File: src/rtl/accel_mailbox_pkg.sv
// Shared types and constants for the accelerator mailbox.
// Latency: none (declarations only).
// Backpressure: not applicable.
package accel_mailbox_pkg;

  typedef enum logic [1:0] {
    IDLE = 2'd0,
    REQ  = 2'd1,
    WAIT = 2'd2
  } mbox_state_t;

  localparam logic [31:0] STATUS_BUSY    = 32'h0000_0000;
  localparam logic [31:0] STATUS_IDLE    = 32'h8000_0000;
  localparam logic [31:0] STATUS_TIMEOUT = 32'h0000_0001;

  localparam int GO_BIT = 31;

endpackage

File: src/rtl/accel_mailbox_wdt.sv
// Job watchdog: counts cycles while a job is outstanding, flags expiry.
// Latency: expired is combinational on the count, high in the TIMEOUT_CYCLES-th busy cycle.
// Backpressure: none; clear has priority over enable.
// Ports: clk/rst (sync, active high), clear_i zeroes the count, enable_i counts,
//        expired_o high when the enabled count reaches TIMEOUT_CYCLES-1.
module accel_mailbox_wdt #(
  parameter int TIMEOUT_CYCLES = 1024,
  parameter int CNT_W          = 11
) (
  input  logic clk,
  input  logic rst,
  input  logic clear_i,
  input  logic enable_i,
  output logic expired_o
);

  logic [CNT_W-1:0] cnt_q;
  logic [CNT_W-1:0] cnt_d;

  always_comb begin
    cnt_d = cnt_q;
    if (clear_i) begin
      cnt_d = '0;
    end else if (enable_i) begin
      cnt_d = cnt_q + 1'b1;
    end
  end

  always_ff @(posedge clk) begin
    if (rst) begin
      cnt_q <= '0;
    end else begin
      cnt_q <= cnt_d;
    end
  end

  // The count is 0 after the edge that enters REQ, so reaching
  // TIMEOUT_CYCLES-1 here means the next edge is TIMEOUT_CYCLES after entry.
  assign expired_o = enable_i && (cnt_q == CNT_W'(TIMEOUT_CYCLES - 1));

endmodule

File: src/rtl/accel_mailbox.sv
// Accelerator mailbox: turns GO rises on the x1 mirror into accelerator jobs and reports status.
// Latency: GO rise at edge n -> request and busy status after edge n; response at edge m -> done status after edge m.
// Backpressure: request held (arg stable) until acc_req_ready; response accepted whenever not in REQ.
// Ports: cmd_word (GO bit 31 + arg), status_word (0 busy / bit31 done / else error),
//        acc_req_* request channel, acc_rsp_* response channel, busy (REQ or WAIT).
// Optional watchdog enabled by defining ACCEL_MAILBOX_TIMEOUT_EN.
module accel_mailbox
  import accel_mailbox_pkg::*;
#(
  parameter int TIMEOUT_CYCLES = 1024,
  parameter int CNT_W          = 11
) (
  input  logic        clk,
  input  logic        rst,
  input  logic [31:0] cmd_word,
  output logic [31:0] status_word,
  output logic        acc_req_valid,
  input  logic        acc_req_ready,
  output logic [30:0] acc_req_arg,
  input  logic        acc_rsp_valid,
  output logic        acc_rsp_ready,
  input  logic [30:0] acc_rsp_data,
  output logic        busy
);

  if ((64'd1 << CNT_W) <= 64'(TIMEOUT_CYCLES)) begin : g_bad_cnt_w
    $error("accel_mailbox: CNT_W too narrow for TIMEOUT_CYCLES");
  end

  mbox_state_t state_q, state_d;
  logic [31:0] status_q, status_d;
  logic [30:0] arg_q, arg_d;
  logic        go_q;
  logic        go_rise;
  logic        wdt_expired;

  assign go_rise = cmd_word[GO_BIT] & ~go_q;

`ifdef ACCEL_MAILBOX_TIMEOUT_EN
  accel_mailbox_wdt #(
    .TIMEOUT_CYCLES(TIMEOUT_CYCLES),
    .CNT_W         (CNT_W)
  ) u_wdt (
    .clk      (clk),
    .rst      (rst),
    .clear_i  (state_q == IDLE),
    .enable_i (state_q == REQ || state_q == WAIT),
    .expired_o(wdt_expired)
  );
`else
  assign wdt_expired = 1'b0;
`endif

  always_comb begin
    state_d  = state_q;
    status_d = status_q;
    arg_d    = arg_q;
    unique case (state_q)
      IDLE: begin
        if (go_rise) begin
          arg_d    = cmd_word[30:0];
          status_d = STATUS_BUSY;
          state_d  = REQ;
        end
      end
      REQ: begin
        if (wdt_expired) begin
          status_d = STATUS_TIMEOUT;
          state_d  = IDLE;
        end else if (acc_req_ready) begin
          state_d = WAIT;
        end
      end
      WAIT: begin
        // A response arriving on the expiry edge still counts as done.
        if (acc_rsp_valid) begin
          status_d = {1'b1, acc_rsp_data};
          state_d  = IDLE;
        end else if (wdt_expired) begin
          status_d = STATUS_TIMEOUT;
          state_d  = IDLE;
        end
      end
      default: begin
        state_d = IDLE;
      end
    endcase
  end

  always_ff @(posedge clk) begin
    if (rst) begin
      state_q  <= IDLE;
      status_q <= STATUS_IDLE;
      arg_q    <= '0;
      go_q     <= 1'b0;
    end else begin
      state_q  <= state_d;
      status_q <= status_d;
      arg_q    <= arg_d;
      go_q     <= cmd_word[GO_BIT];
    end
  end

  assign status_word   = status_q;
  assign acc_req_arg   = arg_q;
  assign acc_req_valid = (state_q == REQ);
  assign busy          = (state_q == REQ) || (state_q == WAIT);
  // Responses are drained in IDLE too, so stray results never stall the
  // accelerator; held low while reset is applied.
  assign acc_rsp_ready = ((state_q == IDLE) || (state_q == WAIT)) && !rst;

endmodule

File: config.mk
export PLATFORM = asap7
export DESIGN_NAME = accel_mailbox
export DESIGN_NICKNAME = d
export VERILOG_FILES = /design/src/rtl/accel_mailbox_pkg.sv /design/src/rtl/accel_mailbox_wdt.sv /design/src/rtl/accel_mailbox.sv
export SDC_FILE = /design/constraint.sdc
export NUM_CORES = 1
export LEC_CHECK = 0
export ABC_AREA = 1
export BUFFER_PORTS_ARGS = -buffer_cell BUFx2_ASAP7_75t_R
export CAP_MARGIN = 20
export CORE_MARGIN = 1.5
export CORE_UTILIZATION = 55
export CORNER = WC
export CTS_BUF_LIST = BUFx16f_ASAP7_75t_R
export CTS_CLUSTER_SIZE = 14
export DETAILED_ROUTE_END_ITERATION = 10
export PLACE_DENSITY_LB_ADDON = 0.15
export SYNTH_ARGS = -nofsm -noshare
export SYNTH_HDL_FRONTEND = slang
export SYNTH_SLANG_ARGS = --single-unit
File: constraint.sdc
# times in ps, capacitances in fF
create_clock -name clk -period 690 [get_ports clk]
set_input_delay 69 -clock clk [delete_from_list [all_inputs] [get_ports clk]]
set_output_delay 69 -clock clk [all_outputs]
set_load 2 [all_outputs]
==> run metrics, run 1 <==
status=finished clean; DR WL/cell=1.646 um; aggregate global routing overflow=0; Yosys top cell area share=about two fifths; min Tclk post-route=483.4 ps; core area=slightly above 80 um^2; Core Rows=33; Post-layout nets=553; sequential fraction of the synthesis area=40.58%; worst-margin pin slew=258.0 ps; crit end category=flop; Post-Syn Nets=429; hold buffers post-CTS=0; Rel. slew slack=between 10% and 20%; Multi-input gate area=21.96 um^2; WP data required=724 ps; Placed Cells=~540; clock slew at reported path FFs=~14 ps; placed instance area=about 56 um^2; Worst Setup Start Kind=flop; half-perimeter wire length after placement=703.8 um; routed vias/inst=about 5.7; DRT Pass-1 Iters=3; WL M3=398 um; largest net degree at the start of global routing=52; MaxCap Viol Count=0; n_diodes=0; clk sink count=66; Area growth, synth to finish=25.54%; async set or reset register ratio after synthesis=0%; post-route cell area=59.54 um^2; die area=between 150 and 200 um^2; #FFs+latches synth=between 60 and 70; WL final=between 900 and 1000 um; period utilization=70.07%; final slew viol count=0; Max Fclk=2068 MHz; Gate power share=14.9%; IO Port Bufs=132; M4 WL=92 um; fraction of layout cells with a size suffix above 1=34.22%; RSZ-0062 raised after global routing=false; Initial Util=57.65%; cells after synthesis=362; fin worst setup slack=~210 ps; Yosys cell types=19; H-tree depth=3; internal power=183.7 uW; Crit Path Class=reg -> reg; via count of the first global-routing pass=approximately 3.2k; layout filler cell count=468; Critical Path AT=518 ps; clock network power share=44.6%; postcts setup bufs=0; Layout Utilization=approximately 72%; post-cts resize count=0; storage element area=between 15 and 20 um^2; CTS tree=done; Critical Path Fanout Max=32; remaining antenna violation count=0; ys flop type=DFFHQNx1; Chip Width=12.29 um; DR iter-0 viols=83; M2 wire length=~340 um; Fin. Hold Viols=0; sequential share of power=40.4%; Post-Syn Area=47.43 um^2; Psw=about 61 uW; syn avg cell area=between 0.1 and 0.15 um^2; # setup viols final=0; post-place setup slack=209.6 ps; global-route wire length before repair=1472 um; # IOs=approximately 130; Post-route DRC=0; Cell Count, Final, Fillers Out=557; Max VDD drop=~2.0 mV; Die H=roughly 12 um; clock skew=approximately 5.3 ps; Total GRT Usage=roughly 7.6%; Root Buffer=BUFx16f; Worst-Skew Late Latency=roughly 64 ps; Post-synth top cells=DFFHQNx1, INVx1, NOR2x1; Via Count=3,154; setup_tns=0 ps; hold crit path type=in -> reg; Num CTS Buffers=9; Power Dens Cells=4123 nW/um^2; Synthesis Warnings=1; Max clock buf depth=2; GPL Wtd Cong=about 0.54; top cells by area, synth=DFFHQNx1, NAND3x1, NOR2x1; switching share of power=24.86%; Leakage=approximately 750 nW; cell accounting for the most synthesized area=DFFHQNx1
flip-flops by register name (all words and copies together), names as in the netlist:
name         flops
acc_req_arg     31
go_q             1
state_q          2
status_word     32
area by class of cell:
class                      count  area share, %
multi-input combinational    204          36.88
sequential                    66          32.32
clock inverter                 7         0.6366
tap                           66          3.232
inverter                      68          5.044
clock buffer                   9          4.848
timing repair buffer         137          17.04
path summary, 6_finish.rpt:
kind	startpoint	endpoint	slack [ps]	depth (start not counted)
max	state_q[0]	status_word[4]	207	5
min	cmd_word[9]	acc_req_arg[9]	41	3
max reg2reg	state_q[0]	status_word[4]	207	5
min reg2reg	acc_req_arg[20]	acc_req_arg[20]	99	2
layout by cell type (no fill, tap or decap):
master and n:
NAND2x1 35, OR3x1 1, NOR2x2 9, AND2x2 3
AOI21x1 32, INVx1 69, AND2x4 1, INVx2 5
NAND3x2 1, BUFx16f 9, AO21x1 33, BUFx2 132
DFFHQNx1 66, NAND2x2 1, BUFx3 3, XOR2x2 1
BUFx5 1, BUFx6f 1, INVx3 1, NOR2x1 56
NAND3x1 31
logic make-up after synthesis:
| group | synth area share [%] |
|---|---|
| compound gates | 13.96 |
| xor+xnor | 0.3381 |
| simple gates | 32.00 |
| buf+inv | 13.13 |
| flops | 40.58 |
power groups by stage:
| stage | clock (mW) | combinational (mW) | sequential (mW) |
|---|---|---|---|
| after CTS | 0.110 | 0.0372 | 0.0993 |
| after detailed placement | 0 | 0.0371 | 0.101 |
| after global placement | 0 | 0.0368 | 0.101 |
| after global routing | 0.114 | 0.0390 | 0.0995 |
| final | 0.110 | 0.0367 | 0.0993 |
| after floorplan | 0 | 0.0285 | 0.101 |
critical path, stage by stage (launching register included):
cell      delay (ps)
DFFHQNx1         120
AND2x4            52
NAND2x2          105
BUFx5            114
NAND3x1           29
AOI21x1           22
per-layer routing:
layer  track usage (%)  part of all wire [%]
M2               15.61                    37
M3               14.01                    43
M4               3.571                    10
M5               4.330                   9.4
M6                   0                     0
M7                   0                     0
metrics by stage:
step / power [mW] / hold WS [ps]
2_1_floorplan: 0.1293 / 79.94
3_3_place_gp: 0.1381 / 97.81
3_5_place_dp: 0.1384 / 98.05
4_1_cts: 0.2468 / 40.24
5_1_grt: 0.2522 / 42.59
6_report: 0.2455 / 40.86
(Power assumes the default switching activity.)
==> run 2: changes to the inputs <==
--- a/config.mk
+++ b/config.mk
@@ -5,11 +5,11 @@
 export SDC_FILE = /design/constraint.sdc
 export NUM_CORES = 1
 export LEC_CHECK = 0
-export ABC_AREA = 1
+export ABC_AREA = 0
 export BUFFER_PORTS_ARGS = -buffer_cell BUFx2_ASAP7_75t_R
 export CAP_MARGIN = 20
 export CORE_MARGIN = 1.5
-export CORE_UTILIZATION = 55
+export CORE_UTILIZATION = 45
 export CORNER = WC
 export CTS_BUF_LIST = BUFx16f_ASAP7_75t_R
 export CTS_CLUSTER_SIZE = 14
==> constraint.sdc (replaced) <==
# times in ps, capacitances in fF
create_clock -name clk -period 395 [get_ports clk]
set_input_delay 39.5 -clock clk [delete_from_list [all_inputs] [get_ports clk]]
set_output_delay 39.5 -clock clk [all_outputs]
set_load 2 [all_outputs]
==> run 2 against run 1 <==
  * Hold slack lost 36 ps
  * Maximum frequency grew 36%
  * Area after synthesis shrank 9.2%
  * Final cell count shrank 4.3%
  * Power grew 74%
  * Via count shrank 6.5%
  * First-iteration DRC count grew 2.4%
  * Sequential share of layout area grew 2.8 points
  * Cell area shrank 8.1%
  * Core utilization shrank 13 points
  * Critical path type unchanged
  * Critical endpoint is now acc_req_arg[1]
==> run metrics, run 2 <==
status=finished clean; Post-layout nets=525; M2 wire length=362 um; syn avg cell area=0.1213 um^2; Worst-Skew Late Latency=between 60 and 70 ps; routed vias/inst=5.535; critical path startpoint=state_q[1]; MaxCap Viol Count=0; DR WL/cell=approximately 1.7 um; hold crit path type=in -> reg; Post-synth top cells=INVx1, DFFHQNx1, OR2x2; DRT Pass-1 Iters=4; ys flop type=DFFHQNx1; Die H=12.78 um; commonest cells after routing, fill and taps aside=BUFx2, INVx1, DFFHQNx1; min Tclk post-route=355.0 ps; Critical Path AT=around 400 ps; Hold Slack=between 4 and 5 ps; Max Fclk=2817 MHz; count leader, synth=INVx1; largest net degree at the start of global routing=34; M4 WL=114 um; WL final=908 um; die area=163.4 um^2; clock slew at reported path FFs=15 ps; Synthesis Warnings=1; crit end category=flop; Root Buffer=BUFx16f; sequential fraction of the synthesis area=44.70%; Power Total=426.2 uW; Rel. slew slack=46.58%; Layout Utilization=between 50 and 60%; Num CTS Buffers=9; Max clock buf depth=2; most common cell after layout, fill and taps aside=BUFx2; IO Port Bufs=132; RSZ-0062 raised after global routing=false; top layer in use=M5; Total GRT Usage=6.793%; Multi-input gate area=15.32 um^2; cells after synthesis=355; Core Rows=35; Largest register FFs=32; Yosys top cell area share=about 45%; worst-margin pin slew=171.0 ps; DR iter-0 viols=85; Yosys cell types=19; # IOs=133; clk sink count=66; Initial Util=46.87%; fraction of layout cells with a size suffix above 1=a little under three fifths; via count of the first global-routing pass=2,993; Power Dens Cells=7785 nW/um^2; postcts setup bufs=0; aggregate global routing overflow=0; Cell Count, Final, Fillers Out=533; cell accounting for the most synthesized area=DFFHQNx1; H-tree depth=3; Via Count=2,950; core area=a little over 90 um^2; period utilization=approximately 90%; global-route wire length before repair=1441 um; Critical Path Fanout Max=31; WL M3=approximately 370 um; R2R setup slack=approximately 40 ps; Placed Cells=~520; Area growth, synth to finish=27.16%; Crit Path Class=reg -> reg; Post-Syn Nets=422; remaining antenna violation count=0; Leakage=between 700 and 800 nW; storage element area=between 15 and 20 um^2; clock skew=~3.6 ps; final slew viol count=0; Post-Syn Area=~43 um^2; CTS tree=done; half-perimeter wire length after placement=702.8 um; post-cts resize count=0; hold path start=acc_rsp_data[23]; layout filler cell count=522; hold buffers post-CTS=0; WP data required=437 ps; n_diodes=0; Post-route DRC=0; Fin. Hold Viols=0; top cells by area, synth=DFFHQNx1, OR2x2, OAI22x1; Worst R2R Start=state_q[1]; GPL Wtd Cong=0.5307; Worst Setup Start Kind=flop; # setup viols final=0; async set or reset register ratio after synthesis=0%; #FFs+latches synth=66; setup_tns=0 ps; Chip Width=12.78 um; Max VDD drop=3.025 mV
[run 2: cell count changes after synthesis, sizes merged, moves of 2 or more]
cell,delta
AO21,-33
AOI21,-31
OA211,+31
OAI22,+31
OR2,+62
AND3,+2
NAND3,-32
NAND2,-35
NOR2,-65
INV,+30
BUF,+27
[run 2: worst paths after layout]
path                      to  cells past startpoint
max reg2reg   acc_req_arg[1]                      4
min reg2reg  status_word[21]                      2
min          status_word[23]                      3
max           acc_req_arg[1]                      4
[run 2: power by group]
part           leakage (nW)  total [mW]  internal (mW)  switching [mW]
logic                   509      0.0646         0.0344          0.0297
clock network          67.5       0.190          0.125          0.0652
registers               176       0.172          0.169         0.00266
total                   753       0.426          0.328          0.0975
[run 2: cell type report]
class                   instances  area share [%]
flip-flops and latches         66           35.15
clock inverters                 7          0.6658
well taps                      70           3.728
inverters                      98           7.830
repair buffers                143           19.36
multi-input cells             140           27.99
clock buffers                   9           5.273
[run 2: worst max-delay path, cell delays in order (launching register included)]
cell	delay, ps
DFFHQNx1	100
AND4x2	68
BUFx3	66
OR2x2	50
OA211x2	38
[run 2: per-layer routing]
metal,track usage (%),up-vias
M1,-,1264
M2,14.56,1422
M3,11.46,196
M4,4.160,68
M5,3.630,0
M6,0,0
M7,0,-
[run 2: cells by family (layout without fill, tap and decap cells)]
family / count (synthesis) / in the layout / synth area share, %
compound gates: 66 / 66 / 20.28
xor+xnor: 1 / 1 / 0.3725
buf+inv: 149 / 257 / 19.71
flops: 66 / 66 / 44.70
simple gates: 73 / 73 / 14.93
[run 2: stage by stage]
stage	worst slack (ps)	area (um^2)
floorplan	61.66	43.05
global placement	47.66	51.50
detailed placement	40.79	51.50
CTS	43.07	54.75
global route	28.30	54.75
finish	40.04	54.75
